==> config.mk <==
export PLATFORM = ihp-sg13g2
export DESIGN_NAME = if_fetch_stage
export DESIGN_NICKNAME = d
export VERILOG_FILES = /design/src/rtl/if_fetch_stage.sv
export SDC_FILE = /design/constraint.sdc
export NUM_CORES = 1
export LEC_CHECK = 0
export BUFFER_PORTS_ARGS = -buffer_cell sg13g2_buf_2
export CORE_ASPECT_RATIO = 1.5
export CORE_MARGIN = 35
export CORE_UTILIZATION = 54
export CTS_BUF_LIST = sg13g2_buf_2
export DETAILED_ROUTE_END_ITERATION = 8
export PLACE_DENSITY = 0.79
export SLEW_MARGIN = 40
export SYNTH_ARGS = -nofsm -noshare
export SYNTH_HDL_FRONTEND = slang
export SYNTH_SLANG_ARGS = --single-unit
==> constraint.sdc <==
create_clock -name CLOCK -period 6.62 [get_ports CLOCK]
set_clock_uncertainty 0.05 [all_clocks]
set_input_delay 1.986 -clock CLOCK [delete_from_list [all_inputs] [get_ports CLOCK]]
set_output_delay 1.986 -clock CLOCK [all_outputs]
set_load 0.01 [all_outputs]
==> src/rtl/if_fetch_stage.sv <==
// Instruction-fetch stage of the pipelined LEGv8 core.
// Owns the PC, drives the instruction-memory address and loads the IF/ID
// pipeline register. Handles hazard stalls, branch-redirect flushes, a
// multi-cycle instruction memory, and halts on a misaligned redirect target.
//
// Ports:
//   CLOCK            in   rising-edge clock
//   RESET            in   asynchronous active-high reset
//   imem_addr        out  fetch address (PC register)
//   imem_instr       in   instruction word at imem_addr
//   imem_ready       in   imem_instr valid this cycle
//   stall            in   hold PC and IF/ID
//   redirect         in   taken branch: flush IF/ID and jump
//   redirect_target  in   new PC when redirect=1
//   ifid_pc          out  PC of instruction in IF/ID
//   ifid_instr       out  instruction in IF/ID (NOP_INSTR when invalid)
//   ifid_valid       out  IF/ID holds a real instruction
//   fetch_fault      out  sticky misaligned-redirect flag
//   fetch_count      out  instructions loaded into IF/ID (wraps)
module if_fetch_stage #(
    parameter logic [63:0] RESET_PC  = 64'h0,
    parameter logic [31:0] NOP_INSTR = 32'hD503201F
) (
    input  logic        CLOCK,
    input  logic        RESET,
    output logic [63:0] imem_addr,
    input  logic [31:0] imem_instr,
    input  logic        imem_ready,
    input  logic        stall,
    input  logic        redirect,
    input  logic [63:0] redirect_target,
    output logic [63:0] ifid_pc,
    output logic [31:0] ifid_instr,
    output logic        ifid_valid,
    output logic        fetch_fault,
    output logic [31:0] fetch_count
);

    localparam int unsigned PC_W    = 64;
    localparam int unsigned INSTR_W = 32;
    localparam int unsigned CNT_W   = 32;

    typedef enum logic [1:0] {
        ST_BOOT  = 2'd0,
        ST_RUN   = 2'd1,
        ST_FAULT = 2'd2
    } state_t;

    state_t             state_q, state_d;
    logic [PC_W-1:0]    pc_q, pc_d;
    logic [PC_W-1:0]    ifid_pc_q, ifid_pc_d;
    logic [INSTR_W-1:0] ifid_instr_q, ifid_instr_d;
    logic               ifid_valid_q, ifid_valid_d;
    logic               fault_q, fault_d;
    logic [CNT_W-1:0]   count_q, count_d;

    // State and datapath registers
    always_ff @(posedge CLOCK or posedge RESET) begin
        if (RESET) begin
            state_q      <= ST_BOOT;
            pc_q         <= RESET_PC;
            ifid_pc_q    <= '0;
            ifid_instr_q <= NOP_INSTR;
            ifid_valid_q <= 1'b0;
            fault_q      <= 1'b0;
            count_q      <= '0;
        end else begin
            state_q      <= state_d;
            pc_q         <= pc_d;
            ifid_pc_q    <= ifid_pc_d;
            ifid_instr_q <= ifid_instr_d;
            ifid_valid_q <= ifid_valid_d;
            fault_q      <= fault_d;
            count_q      <= count_d;
        end
    end

    // Next-state and next-register logic; priority redirect > stall > !ready > advance
    always_comb begin
        state_d      = state_q;
        pc_d         = pc_q;
        ifid_pc_d    = ifid_pc_q;
        ifid_instr_d = ifid_instr_q;
        ifid_valid_d = ifid_valid_q;
        fault_d      = fault_q;
        count_d      = count_q;

        case (state_q)
            ST_BOOT: begin
                // One idle cycle after reset; IF/ID stays a bubble
                state_d      = ST_RUN;
                ifid_instr_d = NOP_INSTR;
                ifid_valid_d = 1'b0;
            end
            ST_RUN: begin
                if (redirect) begin
                    ifid_instr_d = NOP_INSTR;
                    ifid_valid_d = 1'b0;
                    if (redirect_target[1:0] != 2'b00) begin
                        fault_d = 1'b1;
                        state_d = ST_FAULT;
                    end else begin
                        pc_d = redirect_target;
                    end
                end else if (stall) begin
                    // Hold everything exactly
                    pc_d = pc_q;
                end else if (!imem_ready) begin
                    ifid_instr_d = NOP_INSTR;
                    ifid_valid_d = 1'b0;
                end else begin
                    ifid_pc_d    = pc_q;
                    ifid_instr_d = imem_instr;
                    ifid_valid_d = 1'b1;
                    pc_d         = pc_q + PC_W'(4);
                    count_d      = count_q + CNT_W'(1);
                end
            end
            default: begin
                // Fault (or illegal encoding): frozen bubble until reset
                state_d      = ST_FAULT;
                ifid_instr_d = NOP_INSTR;
                ifid_valid_d = 1'b0;
            end
        endcase
    end

    assign imem_addr   = pc_q;
    assign ifid_pc     = ifid_pc_q;
    assign ifid_instr  = ifid_instr_q;
    assign ifid_valid  = ifid_valid_q;
    assign fetch_fault = fault_q;
    assign fetch_count = count_q;

endmodule

==> ihp-sg13g2_excerpts/config.mk <==
# Some lines of ihp-sg13g2/config.mk
# A value set with ?= is a default, which the design's own settings replace.
export DONT_USE_CELLS += \
sg13g2_lgcp_1 \
sg13g2_sighold \
sg13g2_slgcp_1 \
sg13g2_dfrbp_2
export IO_PLACER_V ?= Metal2
export IO_PLACER_H ?= Metal3
export CORE_MARGIN ?= 17.5
export PLACE_DENSITY ?= 0.65
export MIN_ROUTING_LAYER    ?= Metal2
export MAX_ROUTING_LAYER    ?= Metal5
==> ihp-sg13g2_excerpts/tech.lef <==
# Some lines of ihp-sg13g2/lef/sg13g2_tech.lef
LAYER Metal1
  TYPE ROUTING ;
  DIRECTION HORIZONTAL ;
  PITCH 0.42 ;
  WIDTH 0.16 ;
END Metal1
LAYER Metal2
  TYPE ROUTING ;
  DIRECTION VERTICAL ;
  PITCH 0.48 ;
  WIDTH 0.20 ;
END Metal2
LAYER Metal3
  TYPE ROUTING ;
  DIRECTION HORIZONTAL ;
  PITCH 0.42 ;
  WIDTH 0.20 ;
END Metal3
LAYER Metal4
  TYPE ROUTING ;
  DIRECTION VERTICAL ;
  PITCH 0.48 ;
  WIDTH 0.20 ;
END Metal4
LAYER Metal5
  TYPE ROUTING ;
  DIRECTION HORIZONTAL ;
  PITCH 0.42 ;
  WIDTH 0.20 ;
END Metal5
# Some lines of ihp-sg13g2/lef/sg13g2_stdcell.lef
SITE CoreSite
  CLASS CORE ;
  SIZE 0.48 BY 3.78 ;
END CoreSite
==> ihp-sg13g2_excerpts/setRC.tcl <==
# Some lines of ihp-sg13g2/setRC.tcl
# Resistance in kohm and capacitance in pF, per um of wire. Final timing uses extracted values instead.
set_layer_rc -layer Metal2 -resistance 2.53519E-03 -capacitance 1.69121E-04
set_layer_rc -layer Metal3 -resistance 1.54329E-03 -capacitance 1.82832E-04
set_layer_rc -layer Metal4 -resistance 6.31424E-04 -capacitance 1.66454E-04
set_layer_rc -layer Metal5 -resistance 6.84051E-04 -capacitance 8.57431E-05
set_wire_rc -signal -resistance 2.07259E-03 -capacitance 1.73072E-04
set_wire_rc -clock -resistance 2.48603E-03 -capacitance 1.44812E-04
==> ihp-sg13g2_excerpts/cells.lib <==
/* Parts of the Liberty data used for synthesis and timing (excerpt, values as in the source).
   Cells: for some kinds of gate, the type with the most instances after synthesis of run 1. Some
   cells of the worst setup path after synthesis of run 1 are included. Delay tables are given for
   some arcs of that path, cut to the rows and columns near its slews and loads. Where several
   tables fit an arc's edges, the slowest sets its delay; tables that set no delay on this path are
   left out. Everything else is left out. */
/* ihp-sg13g2/lib/sg13g2_stdcell_typ_1p20V_25C.lib */
library (sg13g2_stdcell_typ_1p20V_25C) {
  delay_model : table_lookup;
  capacitive_load_unit (1,pf);
  leakage_power_unit : "1pW";
  time_unit : "1ns";
  voltage_unit : "1V";
  nom_temperature : 25;
  nom_voltage : 1.2;
  operating_conditions (sg13g2_stdcell_typ_1p20V_25C) {
    process : 1;
    temperature : 25;
    voltage : 1.2;
  }
  lu_table_template (TIMING_DELAY_7x7ds1) {
    variable_1 : input_net_transition;
    variable_2 : total_output_net_capacitance;
  }
  cell (sg13g2_and3_1) {
    area : 12.7008;
    pin (X) {
      direction : "output";
      function : "(A*B*C)";
      max_capacitance : 0.3;
      timing () {
        related_pin : "B";
        timing_sense : positive_unate;
        timing_type : combinational;
        cell_rise (TIMING_DELAY_7x7ds1) {
          index_1 ("0.174, 0.3294");
          index_2 ("0.001, 0.0234");
          values ( \
            "0.152556, 0.230409", \
            "0.186527, 0.267492" \
          );
        }
      }
    }
    pin (A) {
      direction : "input";
      capacitance : 0.00253572;
    }
    pin (B) {
      direction : "input";
      capacitance : 0.00251441;
    }
    pin (C) {
      direction : "input";
      capacitance : 0.00252248;
    }
  }
  cell (sg13g2_buf_4) {
    area : 14.5152;
    pin (X) {
      direction : "output";
      function : "A";
      max_capacitance : 1.2;
      timing () {
        related_pin : "A";
        timing_sense : positive_unate;
        timing_type : combinational;
        cell_fall (TIMING_DELAY_7x7ds1) {
          index_1 ("0.0186, 0.0966");
          index_2 ("0.001, 0.0936");
          values ( \
            "0.0624446, 0.126646", \
            "0.0998451, 0.165055" \
          );
        }
      }
    }
    pin (A) {
      direction : "input";
      capacitance : 0.00370215;
    }
  }
  cell (sg13g2_dfrbpq_1) {
    area : 48.9888;
    cell_leakage_power : 510.516;
    pin (Q) {
      direction : "output";
      function : "IQ";
      max_capacitance : 0.3;
    }
    pin (CLK) {
      direction : "input";
      capacitance : 0.00276968;
    }
    pin (D) {
      direction : "input";
      capacitance : 0.00141962;
    }
    pin (RESET_B) {
      direction : "input";
      capacitance : 0.00508666;
    }
    ff (IQ,IQN) {
      clear : "RESET_B'";
      clocked_on : "CLK";
      next_state : "D";
    }
  }
  cell (sg13g2_nand2_1) {
    area : 7.2576;
    cell_leakage_power : 81.2456;
    pin (Y) {
      direction : "output";
      function : "!(A*B)";
      max_capacitance : 0.3;
    }
    pin (A) {
      direction : "input";
      capacitance : 0.00288593;
    }
    pin (B) {
      direction : "input";
      capacitance : 0.00297812;
    }
  }
  cell (sg13g2_nand2b_1) {
    area : 9.072;
    pin (Y) {
      direction : "output";
      function : "!(!A_N*B)";
      max_capacitance : 0.3;
      timing () {
        related_pin : "A_N";
        timing_sense : positive_unate;
        timing_type : combinational;
        cell_fall (TIMING_DELAY_7x7ds1) {
          index_1 ("0.0186, 0.0966");
          index_2 ("0.001, 0.0234");
          values ( \
            "0.0626503, 0.158686", \
            "0.0948581, 0.191487" \
          );
        }
      }
    }
    pin (A_N) {
      direction : "input";
      capacitance : 0.00224218;
    }
    pin (B) {
      direction : "input";
      capacitance : 0.00302537;
    }
  }
  cell (sg13g2_nor2_1) {
    area : 7.2576;
    cell_leakage_power : 82.9235;
    pin (Y) {
      direction : "output";
      function : "!(A+B)";
      max_capacitance : 0.3;
    }
    pin (A) {
      direction : "input";
      capacitance : 0.00304068;
    }
    pin (B) {
      direction : "input";
      capacitance : 0.00291906;
    }
  }
  cell (sg13g2_nor4_2) {
    area : 21.7728;
    pin (Y) {
      direction : "output";
      function : "!(A+B+C+D)";
      max_capacitance : 0.6;
      timing () {
        related_pin : "B";
        timing_sense : negative_unate;
        timing_type : combinational;
        cell_rise (TIMING_DELAY_7x7ds1) {
          index_1 ("0.0186, 0.0966");
          index_2 ("0.001, 0.0468");
          values ( \
            "0.106402, 0.381209", \
            "0.131772, 0.407908" \
          );
        }
      }
    }
    pin (A) {
      direction : "input";
      capacitance : 0.00575888;
    }
    pin (B) {
      direction : "input";
      capacitance : 0.00571716;
    }
    pin (C) {
      direction : "input";
      capacitance : 0.00567206;
    }
    pin (D) {
      direction : "input";
      capacitance : 0.00553397;
    }
  }
  cell (sg13g2_o21ai_1) {
    area : 9.072;
    cell_leakage_power : 126.64;
    pin (Y) {
      direction : "output";
      function : "!((A1+A2)*B1)";
      max_capacitance : 0.3;
    }
    pin (A1) {
      direction : "input";
      capacitance : 0.00337155;
    }
    pin (A2) {
      direction : "input";
      capacitance : 0.0033406;
    }
    pin (B1) {
      direction : "input";
      capacitance : 0.00320963;
    }
  }
  cell (sg13g2_xor2_1) {
    area : 14.5152;
    pin (X) {
      direction : "output";
      function : "(A^B)";
      max_capacitance : 0.3;
      timing () {
        related_pin : "B";
        timing_sense : positive_unate;
        timing_type : combinational;
        when : "!A";
        cell_rise (TIMING_DELAY_7x7ds1) {
          index_1 ("0.0186, 0.0966, 0.174");
          index_2 ("0.001, 0.0234, 0.039");
          values ( \
            "0.0748588, 0.203347, 0.292217", \
            "0.106176, 0.236836, 0.326459", \
            "0.127468, 0.258204, 0.347816" \
          );
        }
      }
    }
    pin (A) {
      direction : "input";
      capacitance : 0.00574527;
    }
    pin (B) {
      direction : "input";
      capacitance : 0.00513561;
    }
  }
}
Word level (Yosys, flattened, before mapping)

Index checks and enable logic that the tools add are counted.

Register bits: 196
Input bits: 101
Output and inout bits: 194
Logic and storage cells: 39

Add/subtract/negate cells: 2
Equality and inequality tests: 6
Multiplexer cells: 15
Bitwise operators: 2
Reduce and logical (&&, ||, !) cells: 7

Operator list:

| cell                                                            | count |
|---|---|
| 64-bit 2-to-1 mux                                               | 4 |
| 32-bit 2-to-1 mux                                               | 4 |
| 64-bit by 3-bit adder with 64-bit output, second input constant | 1 |
| 32-bit by 1-bit adder with 32-bit output, second input constant | 1 |
| 4-bit AND reduction                                             | 2 |
| 2-bit != test, second input constant                            | 3 |
| 1-bit 2-to-1 mux                                                | 4 |
| 2-bit 2-to-1 mux                                                | 2 |
| 2-bit one-hot mux with 2 select lines                           | 1 |
| 2-bit nonzero test                                              | 2 |
| 3-bit != test, second input constant                            | 1 |
| 3-bit AND reduction                                             | 1 |
| 2-bit by 1-bit == test with 1-bit output, second input constant | 1 |
| 2-bit zero test                                                 | 1 |
| 2-bit by 1-bit != test with 1-bit output, second input constant | 1 |
| 1-bit inverter                                                  | 2 |
| 2-bit AND reduction                                             | 1 |

Depth between registers and ports, before layout

Gate-level depths: netlist of run 1.

Word-level depth: 4
Mapped depth: 9
Mapped depth without buffers: 6

Worst setup path before layout of run 1

Ideal clock, no wire load.

Path kind: input to register
Start point: input port redirect
End point: register count_q[31] (netlist: fetch_count[31])
Setup time: 124 ps
Data arrival time: 3139 ps
Data required time: 6446 ps
Path slack: 3307 ps
Cell stages on the path: 9
Path buffers: 3
Path through: buf_4 > nand2b_1 > nor4_2 > and3_1 > buf_4 > and4_1 > buf_4 > and4_1 > xor2_1

Word-level cells in the longest chain between the ends: 2

Ends and longest elaborated chain:

| item                          | line | text |
|---|---|---|
| from (decl)                   | 30   | `input logic redirect,` |
| 1-bit inverter (no line)      | -    |  |
| 4-bit AND reduction (no line) | -    |  |
| to (signal assigned)          | 74   | `count_q <= count_d;` |
| to (decl)                     | 55   | `logic [CNT_W-1:0] count_q, count_d;` |

No other way between the ends.
A chain may end at the register's enable or synchronous reset.

Final worst setup path of run 1

Start point: input port redirect
End point: register pc_q[49] (netlist: imem_addr[49])

Word-level cells in the longest chain between the ends: 2
Elaborated cells between the ends (all ways): 5
Classes of those cells: eq/ne (2); mux (1); reduce/logical (2)

Ends and longest elaborated chain:

| item                                            | line | text |
|---|---|---|
| 2-bit != test (no line) (tied with other cells) | -    |  |
| 4-bit AND reduction (no line)                   | -    |  |
| to (signal assigned)                            | 69   | `pc_q <= pc_d;` |
| to (decl)                                       | 50   | `logic [PC_W-1:0] pc_q, pc_d;` |

Several ways; a longest one is shown, not always the timed one.

Use of the excerpt's cells after synthesis of run 1

Cells by type:

| cell                          | count | total area (sq um) |
|---|---|---|
| dfrbpq_1                      | 196   | 9601.8 |
| o21ai_1                       | 87    | 789.3 |
| nor2_1                        | 82    | 595.1 |
| nand2_1                       | 80    | 580.6 |
| nand2b_1                      | 15    | 136.1 |
| and3_1                        | 11    | 139.7 |
| nor4_2                        | 9     | 196.0 |
| buf_4                         | 9     | 130.6 |
| xor2_1                        | 9     | 130.6 |
| types not in the excerpt (23) | 474   | 4892.1 |
| total                         | 972   | 17191.9 |

Cell delays on the worst setup path before layout of run 1

Ideal clock, no wire load.

Path kind: input to register
Input arrival: 1.9860 ns

Arc by arc:

| cell     | pins     | transitions  | slew at the input (ns) | fanout | output load (pF) | arc delay (ns) |
|---|---|---|---|---|---|---|
| buf_4    | A to X   | fall to fall | 0.0000                 | 6      | 0.0146           | 0.0629 |
| nand2b_1 | A_N to Y | fall to fall | 0.0257                 | 3      | 0.0109           | 0.1079 |
| nor4_2   | B to Y   | fall to rise | 0.0760                 | 5      | 0.0164           | 0.2177 |
| and3_1   | B to X   | rise to rise | 0.2002                 | 1      | 0.0039           | 0.1683 |
| buf_4    | A to X   | rise to rise | 0.0392                 | 8      | 0.0255           | 0.1019 |
| and4_1   | B to X   | rise to rise | 0.0431                 | 1      | 0.0039           | 0.1475 |
| buf_4    | A to X   | rise to rise | 0.0442                 | 8      | 0.0260           | 0.1051 |
| and4_1   | B to X   | rise to rise | 0.0438                 | 1      | 0.0052           | 0.1528 |
| xor2_1   | B to X   | rise to rise | 0.0478                 | 1      | 0.0014           | 0.0890 |

Data arrival time: 3.1390 ns
Data required time: 6.4465 ns
Path slack: 3.3075 ns

==> results.py, run 1 <==
metrics = {
    "yosys": {
        "postSynthAreaPerCell_um2": 17.7,
        "synth_top_area_share_pct": 55.9,
        "synthCells": 972,
        "yosysWarnings": 1,
        "synth_flop_cell": "dfrbpq_1",
        "synth_seq_cells": 196,
        "synth_area_um2": 17200,
        "synth-seq-area-share_pct": 55.9,
        "yosys.area.top_type": "dfrbpq_1",
        "syn_nets": 1073,
        "synth.area.top_cells": "dfrbpq_1 56%, o21ai_1 4.6%, mux2_1 4.0%, nor2_1 3.5%, nand2_1 3.4%",
        "ys_types": 32,
    },
    "timing": {
        "worst_slew_pin_slew_ns": 0.549,
        "slew_headroom_pct": 78.1,
        "setup_viol": 0,
        "fmax_ghz": 0.283,
        "rsz0062_at_grt": "no",
        "hold_violations": 0,
        "drv_fanout": 1,
        "min_period_ns": 3.53,
        "fin_ws_ns": 3.09,
        "finalCritPeriodShare_pct": 53.4,
        "setup_tns_ns": 0,
        "slew_violations": 0,
    },
    "routing": {
        "avgViaCountPerCell": 6.49,
        "routedWlPerCell_um": 35.0,
        "wl_mm": 46.8,
        "route.detailed.drc": 0,
        "routed-wl-metal4_mm": 2.15,
        "initialDrtViolationCount": 573,
        "wl_metal2_mm": 24.0,
        "vias": 8672,
        "wl_metal3_mm": 20.6,
        "firstDrtPassIters": 5,
        "antenna_left": 0,
    },
    "critical_path": {
        "r2r-end": "imem_addr[58]",
        "arrival_ns": 3.80,
        "required_ns": 6.88,
        "critPathMaxFanout": 8,
        "worstSetupPathType": "in2reg",
        "crit_buf_inv": 5,
        "ff2ff_path_depth": 7,
        "worstSetupEndpointType": "flop",
        "cp-start-kind": "primary input",
        "slowest_stage": "nor3_1",
        "cp_cell_sequence": "buf_2 > nand2b_1 > nor3_1 > buf_1 > buf_1 > buf_1 > buf_1 > nand2_1 > nor2b_1 > nor4_2",
        "max_stage_delay_ns": 0.43,
        "r2r_setup_slack_ns": 4.43,
        "cp_common_cell": "buf_1",
        "r2r-start": "imem_addr[2]",
        "critPathTopFamily": "buffers and inverters",
    },
    "run_status": {
        "status": "finished with violations",
        "violations": "max-fanout violations",
    },
    "clock_network": {
        "cts_hold_buf": 0,
        "cts_buffer_depth": 3,
        "clock_sinks": 196,
        "cts_tree": "done",
        "ctsResizeCount": 0,
        "clock_latency_ns": 0.44,
        "cts_root_buf": "buf_2",
        "numCtsBuffers": 49,
        "postCtsSetupRepairBufs": 0,
        "clkTransAtPathRegs_ns": 0.08,
        "h-tree-depth": 5,
    },
    "worst_hold_path": {
        "min_to": "fetch_count[31]",
        "holdPathStages": 1,
        "hold_class": "reg2reg",
        "hp-start": "fetch_count[31]",
    },
    "final_layout": {
        "layout_commonest_cell": "buf_2",
        "syn_to_final_growth_pct": 18.1,
        "layout-drive-gt1-share_pct": 26.7,
        "final_core_util_pct": 64.8,
        "fill_cells": 1571,
        "final_cell_mix": "343 x buf_2, 196 x dfrbpq_1, 97 x buf_1, 87 x o21ai_1, 82 x nor2_1",
        "nets": 1435,
        "antenna_cells": 0,
    },
    "global_route": {
        "grt_max_degree": 17,
        "grt_pass1_wl_mm": 66.1,
        "antenna_found_initial": 0,
        "grt_pass1_vias": 8330,
        "grt_use_total_pct": 9.61,
        "grt_overflow_total": 0,
    },
    "die": {
        "chipHeight_um": 289,
        "ioPinCount": 295,
        "rows": 57,
        "dieArea_um2": 62200,
        "n_tap_cell": 0,
        "die_w_um": 216,
        "core_um2": 31300,
        "initial_utilization_pct": 54.9,
    },
    "placed_design": {
        "io_buffers": 294,
        "post-place-ws_ns": 2.65,
        "dp.final_hpwl_mm": 38.6,
        "gp_congestion": 0.586,
    },
    "pwr": {
        "total_leakage_power_nw": 796,
        "ir_worst_vdd_v": 0.00424,
        "powerDensity_nw_per_um2": 123,
    },
    "flow_run": {
        "drv_cap": 0,
    },
}
worst max-delay path by stage:
stage          startpoint        endpoint  cells after the start
2_1_floorplan       RESET  fetch_count[0]                      1
3_3_place_gp     redirect   imem_addr[46]                      9
3_5_place_dp     redirect   imem_addr[49]                     10
4_1_cts          redirect   imem_addr[49]                     10
5_1_grt          redirect   imem_addr[49]                     10
6_report         redirect   imem_addr[49]                     10
logic make-up after synthesis:
logic type             Yosys count  synth area share (%)
AO/OA/AOI/OAI                  183                  11.1
XOR/XNOR                        32                  2.70
buffers and inverters          152                  6.47
flip-flops                     196                  55.9
multiplexers                    38                  4.01
AND/OR/NAND/NOR                371                  19.8
layer usage:
metal / track usage (%) / share of wire [%]
Metal3: 15.1 / 44
Metal2: 24.1 / 51
Metal4: 0.103 / 4.6
Metal5: 0 / 0
cells in the mapped netlist, types with 12 or more instances:
cell	count
buf_2	14
nor2_1	82
a21oi_1	22
nand2b_1	15
nor4_1	14
mux2_1	38
a221oi_1	27
nand4_1	22
nand3_1	37
a21o_1	12
inv_1	72
nor3_1	46
buf_1	54
a22oi_1	35
nand2_1	80
o21ai_1	87
xnor2_1	23
dfrbpq_1	196
and2_1	16
where the power goes:
part	switching (mW)	internal (mW)	total [mW]
Clock	0.269	0.149	0.418
Sequential	0.0693	1.72	1.79
Combinational	0.159	0.121	0.280
Total	0.497	1.99	2.49
sequential cells by signal (all words and copies together), names as in the netlist:
name,cells
ifid_pc,64
imem_addr,64
fetch_count,32
ifid_instr,32
state_q,2
fetch_fault,1
ifid_valid,1
layout make-up:
cell class / instances / area [µm²] / area share, %
Clock buffer: 49 / 445 / 2.19
Clock inverter: 4 / 21.8 / 0.107
Inverter: 72 / 392 / 1.93
Multi-Input combinational cell: 624 / 6480 / 31.9
Sequential cell: 196 / 9600 / 47.3
Timing Repair Buffer: 391 / 3370 / 16.6
metrics by stage:
| step | hold WS [ns] | area, µm² | std cells | power, mW |
|---|---|---|---|---|
| 3_5_place_dp | 0.216 | 19800 | 1283 | 2.11 |
| 2_1_floorplan | 0.213 | 17200 | 972 | 1.95 |
| 6_report | 0.239 | 20300 | 1336 | 2.49 |
| 4_1_cts | 0.242 | 20300 | 1336 | 2.50 |
| 5_1_grt | 0.253 | 20300 | 1336 | 2.57 |
| 3_3_place_gp | 0.217 | 19800 | 1283 | 2.10 |
(Power assumes the default switching activity.)
==> run 2: changes to the inputs <==
==> constraint.sdc (replaced) <==
create_clock -name CLOCK -period 3.4 [get_ports CLOCK]
set_clock_uncertainty 0.05 [all_clocks]
set_input_delay 1.02 -clock CLOCK [delete_from_list [all_inputs] [get_ports CLOCK]]
set_output_delay 1.02 -clock CLOCK [all_outputs]
set_load 0.01 [all_outputs]
==> run 2 against run 1 <==
The flow still finishes with violations (max-fanout violations); total power rose by 95%; combinational power rose by 94%; final cell count rose by 0.60%; sequential power rose by 95%; wire length rose by 1.1%; largest cell class unchanged.
==> results.py, run 2 (same netlist as run 1, synthesis figures left out) <==
metrics = {
    "run_status": {
        "status": "finished with violations",
        "violations": "max-fanout violations",
    },
    "placed_design": {
        "io_buffers": 294,
        "dp.final_hpwl_mm": 38.6,
        "dpl_cell_area_um2": 19900,
        "gp_congestion": 0.584,
    },
    "global_route": {
        "grt_max_degree": 17,
        "grt_pass1_vias": 8473,
        "antenna_found_initial": 0,
        "grt_overflow_total": 0,
        "grt_pass1_wl_mm": 67.4,
        "grt_use_total_pct": 9.77,
    },
    "critical_path": {
        "cp_common_cell": "buf_1",
        "cp-start-kind": "primary input",
        "critPathMaxFanout": 8,
        "worstSetupPathType": "in2reg",
        "required_ns": 3.66,
        "crit_buf_inv": 6,
        "arrival_ns": 2.59,
        "cp_cell_sequence": "buf_2 > buf_1 > nand2b_1 > nor3_1 > buf_1 > buf_1 > buf_1 > buf_1 > nand2_1 > mux2_1 > o21ai_1",
        "critPathTopFamily": "buffers and inverters",
        "r2r-start": "imem_addr[25]",
        "startpoint": "redirect",
        "max_stage_delay_ns": 0.21,
        "slowest_stage": "buf_1",
        "worstSetupEndpointType": "flop",
    },
    "worst_hold_path": {
        "hp-start": "fetch_count[31]",
        "hold_class": "reg2reg",
    },
    "clock_network": {
        "cts_root_buf": "buf_2",
        "clkTransAtPathRegs_ns": 0.07,
        "postCtsSetupRepairBufs": 0,
        "cts_hold_buf": 0,
        "ctsResizeCount": 0,
        "cts_tree": "done",
        "clock_sinks": 196,
        "clock_latency_ns": 0.45,
        "numCtsBuffers": 49,
        "cts_buffer_depth": 3,
        "h-tree-depth": 5,
    },
    "die": {
        "core_um2": 31300,
        "ioPinCount": 295,
        "die_w_um": 216,
        "n_tap_cell": 0,
        "chipHeight_um": 289,
        "initial_utilization_pct": 54.9,
        "dieArea_um2": 62200,
        "rows": 57,
    },
    "routing": {
        "top_layer_used": "Metal4",
        "vias": 8667,
        "wl_mm": 47.3,
        "routed-wl-metal4_mm": 2.17,
        "firstDrtPassIters": 5,
        "route.detailed.drc": 0,
        "initialDrtViolationCount": 637,
        "avgViaCountPerCell": 6.45,
        "wl_metal2_mm": 24.2,
        "wl_metal3_mm": 20.9,
        "routedWlPerCell_um": 35.2,
        "antenna_left": 0,
    },
    "timing": {
        "worst_hold_slack_ns": 0.237,
        "hold_violations": 0,
        "slew_violations": 0,
        "min_period_ns": 2.33,
        "drv_fanout": 1,
        "setup_tns_ns": 0,
        "worst_slew_pin_slew_ns": 0.524,
        "setup_viol": 0,
        "fmax_ghz": 0.429,
        "finalCritPeriodShare_pct": 68.6,
        "slew_headroom_pct": 79.1,
        "rsz0062_at_grt": "no",
    },
    "final_layout": {
        "final_cell_mix": "347 x buf_2, 196 x dfrbpq_1, 101 x buf_1, 87 x o21ai_1, 82 x nor2_1",
        "layout-drive-gt1-share_pct": 26.9,
        "nets": 1443,
        "syn_to_final_growth_pct": 18.5,
        "layout_commonest_cell": "buf_2",
        "antenna_cells": 0,
        "final_area_um2": 20400,
    },
    "flow_run": {
        "drv_cap": 0,
    },
    "pwr": {
        "total_leakage_power_nw": 790,
        "powerDensity_nw_per_um2": 239,
        "power_mw": 4.86,
        "ir_worst_vdd_v": 0.00350,
    },
}
[run 2: changes by cell type in the layout (fill, tap and decap cells not counted)]
cell   previous run  this run
buf_1            97       101
buf_2           343       347
inv_1            76        75
inv_2             0         1
[run 2: power breakdown]
group / total [mW] / switching (mW) / internal, mW
Sequential: 3.49 / 0.136 / 3.36
Combinational: 0.543 / 0.307 / 0.236
Clock: 0.825 / 0.534 / 0.290
[run 2: metal layers]
layer / track usage [%] / up-vias
Metal1: - / 4257
Metal2: 24.6 / 4052
Metal3: 15.2 / 358
Metal4: 0.0342 / 0
Metal5: 0 / -
[run 2: per-stage QoR]
stage                     utilization [%]  instances  worst slack [ns]
final                                65.0       1344              1.07
after global routing                 65.0       1344              1.00
after CTS                            65.0       1344              1.09
after detailed placement             63.5       1291             0.626
after global placement               63.5       1291             0.712
after floorplan                         -        972             0.434
[run 2: worst paths after layout]
path | end | depth (start not counted) | slack, ns
setup / recovery | imem_addr[39] | 11 | 1.07
hold / removal | fetch_count[31] | 1 | 0.24
setup reg to reg | imem_addr[57] | 7 | 1.29
hold reg to reg | fetch_count[31] | 1 | 0.24
max in group asynchronous | ifid_pc[33] | 6 | 1.65
min in group asynchronous | fetch_count[0] | 3 | 0.94
[run 2: area by class of cell]
cell class / instances / area (µm²)
fill: 1573 / 11000
sequential: 196 / 9600
multi-input combinational: 624 / 6480
timing repair buffer: 399 / 3440
clock buffer: 49 / 445
inverter: 72 / 394
clock inverter: 4 / 21.8
==> run 3: changes to the inputs <==
==> constraint.sdc (replaced) <==
create_clock -name CLOCK -period 2.33 [get_ports CLOCK]
set_clock_uncertainty 0.05 [all_clocks]
set_input_delay 0.699 -clock CLOCK [delete_from_list [all_inputs] [get_ports CLOCK]]
set_output_delay 0.699 -clock CLOCK [all_outputs]
set_load 0.01 [all_outputs]
==> run 3 against run 2 <==
The run still ends with max-fanout violations unresolved; total power up 46%; critical path depth down 5; clock power up 43%; sequential cell count unchanged; wire length up 1.2%; combinational power up 47%; sequential share of layout area down 0.35 points; setup slack worse by 0.70 ns; global-route usage up 0.077 points; hold slack better by 0.0029 ns; final cell count up 1.1%; largest cell class unchanged; sequential power up 46%.
==> results.py, run 3 (same netlist as run 1, synthesis figures left out) <==
metrics = {
    "clock_network": {
        "cts_root_buf": "buf_2",
        "postCtsSetupRepairBufs": 0,
        "clock_sinks": 196,
        "cts_buffer_depth": 3,
        "cts_hold_buf": 0,
        "numCtsBuffers": 49,
        "clock_latency_ns": 0.46,
        "h-tree-depth": 5,
        "ctsResizeCount": 0,
        "clkTransAtPathRegs_ns": 0.08,
        "cts_tree": "done",
    },
    "critical_path": {
        "worstSetupEndpointType": "flop",
        "r2r_setup_slack_ns": 0.37,
        "worstSetupPathType": "reg2reg",
        "ff2ff_path_depth": 6,
        "r2r-end": "imem_addr[58]",
        "cp-start-kind": "flop",
        "arrival_ns": 2.21,
        "r2r-start": "imem_addr[4]",
        "critPathMaxFanout": 8,
        "required_ns": 2.58,
    },
    "placed_design": {
        "dp.final_hpwl_mm": 39.3,
        "io_buffers": 294,
        "gp_congestion": 0.577,
        "post-place-ws_ns": 0.213,
    },
    "global_route": {
        "antenna_found_initial": 0,
        "grtUsagemetal2_pct": 24.8,
        "grt.metal3_usage_pct": 15.3,
        "grt_max_degree": 17,
        "grt_busiest_layer": "Metal2",
        "grt_use_total_pct": 9.85,
        "grt_overflow_total": 0,
        "grt_pass1_wl_mm": 67.5,
        "grt_pass1_vias": 8498,
        "grt_use_metal4_pct": 0.226,
    },
    "timing": {
        "fin_ws_ns": 0.371,
        "min_period_ns": 1.96,
        "slew_violations": 0,
        "fmax_ghz": 0.510,
        "setup_tns_ns": 0,
        "slew_headroom_pct": 83.0,
        "finalCritPeriodShare_pct": 84.1,
        "rsz0062_at_grt": "no",
        "setup_viol": 0,
        "worst_slew_pin_slew_ns": 0.427,
        "drv_fanout": 1,
        "hold_violations": 0,
    },
    "die": {
        "initial_utilization_pct": 54.9,
        "rows": 57,
        "ioPinCount": 295,
        "core_um2": 31300,
        "die_w_um": 216,
        "chipHeight_um": 289,
        "n_tap_cell": 0,
        "dieArea_um2": 62200,
    },
    "final_layout": {
        "nets": 1458,
        "final_cell_mix": "353 x buf_2, 196 x dfrbpq_1, 107 x buf_1, 87 x o21ai_1, 82 x nor2_1",
        "layout-drive-gt1-share_pct": 27.3,
        "syn_to_final_growth_pct": 19.4,
        "antenna_cells": 0,
        "register_area_um2": 9600,
        "fill_cells": 1549,
        "multi_input_area_um2": 6480,
        "layout_commonest_cell": "buf_2",
    },
    "routing": {
        "avgViaCountPerCell": 6.45,
        "initialDrtViolationCount": 460,
        "wl_mm": 47.9,
        "routedWlPerCell_um": 35.2,
        "antenna_left": 0,
        "route.detailed.drc": 0,
        "firstDrtPassIters": 5,
        "vias": 8765,
    },
    "worst_hold_path": {
        "holdPathStages": 2,
        "hp-start": "ifid_pc[30]",
        "min_to": "ifid_pc[30]",
        "hold_class": "reg2reg",
    },
    "pwr": {
        "ir_worst_vdd_v": 0.0155,
        "total_leakage_power_nw": 786,
        "powerDensity_nw_per_um2": 345,
    },
    "run_status": {
        "violations": "max-fanout violations",
        "status": "finished with violations",
    },
    "flow_run": {
        "drv_cap": 0,
    },
}
run 3: cell count changes in the layout (fill, tap and decap cells not counted):
| cell | delta |
|---|---|
| inv_4 | +1 |
| buf_8 | +1 |
| buf_1 | +6 |
| inv_2 | -1 |
| buf_2 | +6 |
| buf_4 | +2 |
run 3: worst max path at each step:
stage / start / end / slack [ns] / depth (start not counted)
after global routing: imem_addr[4] / imem_addr[58] / 0.1 / 6
final: imem_addr[4] / imem_addr[58] / 0.37 / 6
after detailed placement: redirect / fetch_count[31] / 0.21 / 7
after CTS: imem_addr[4] / imem_addr[58] / 0.32 / 6
after global placement: redirect / imem_addr[28] / 0.25 / 8
after floorplan: redirect / fetch_count[31] / 0.30 / 9
run 3: final cells by class:
type | count | area share, %
Multi-Input combinational cell | 624 | 31.6
Inverter | 72 | 1.94
Clock buffer | 49 | 2.17
Sequential cell | 196 | 46.8
Clock inverter | 4 | 0.106
Timing Repair Buffer | 414 | 17.5
run 3: through the flow:
stage | std cells | instance area (µm²) | total power, mW | hold slack [ns] | utilization [%]
final | 1359 | 20500 | 7.08 | 0.240 | 65.5
after global routing | 1359 | 20500 | 7.32 | 0.247 | 65.5
after CTS | 1359 | 20500 | 7.10 | 0.241 | 65.5
after detailed placement | 1306 | 20100 | 6.00 | 0.220 | 64.0
after global placement | 1306 | 20100 | 5.97 | 0.216 | 64.0
after floorplan | 972 | 17200 | 5.51 | 0.213 | -
run 3: worst max-delay path, stage by stage (launching register included):
cell and delay [ns]:
dfrbpq_1 0.28, nand4_1 0.21, nor3_1 0.22, nand4_1 0.42
nor3_2 0.33, nand3_1 0.14, a221oi_1 0.16
run 3: metal layers:
| metal | wire length [µm] | vias to the layer above |
|---|---|---|
| Metal5 | 20 | - |
| Metal4 | 2270 | 4 |
| Metal3 | 21000 | 329 |
| Metal2 | 24500 | 4149 |
| Metal1 | - | 4283 |
run 3: power breakdown:
group | internal, mW | switching (mW)
registers | 4.90 | 0.200
clock network | 0.423 | 0.755
logic | 0.347 | 0.450
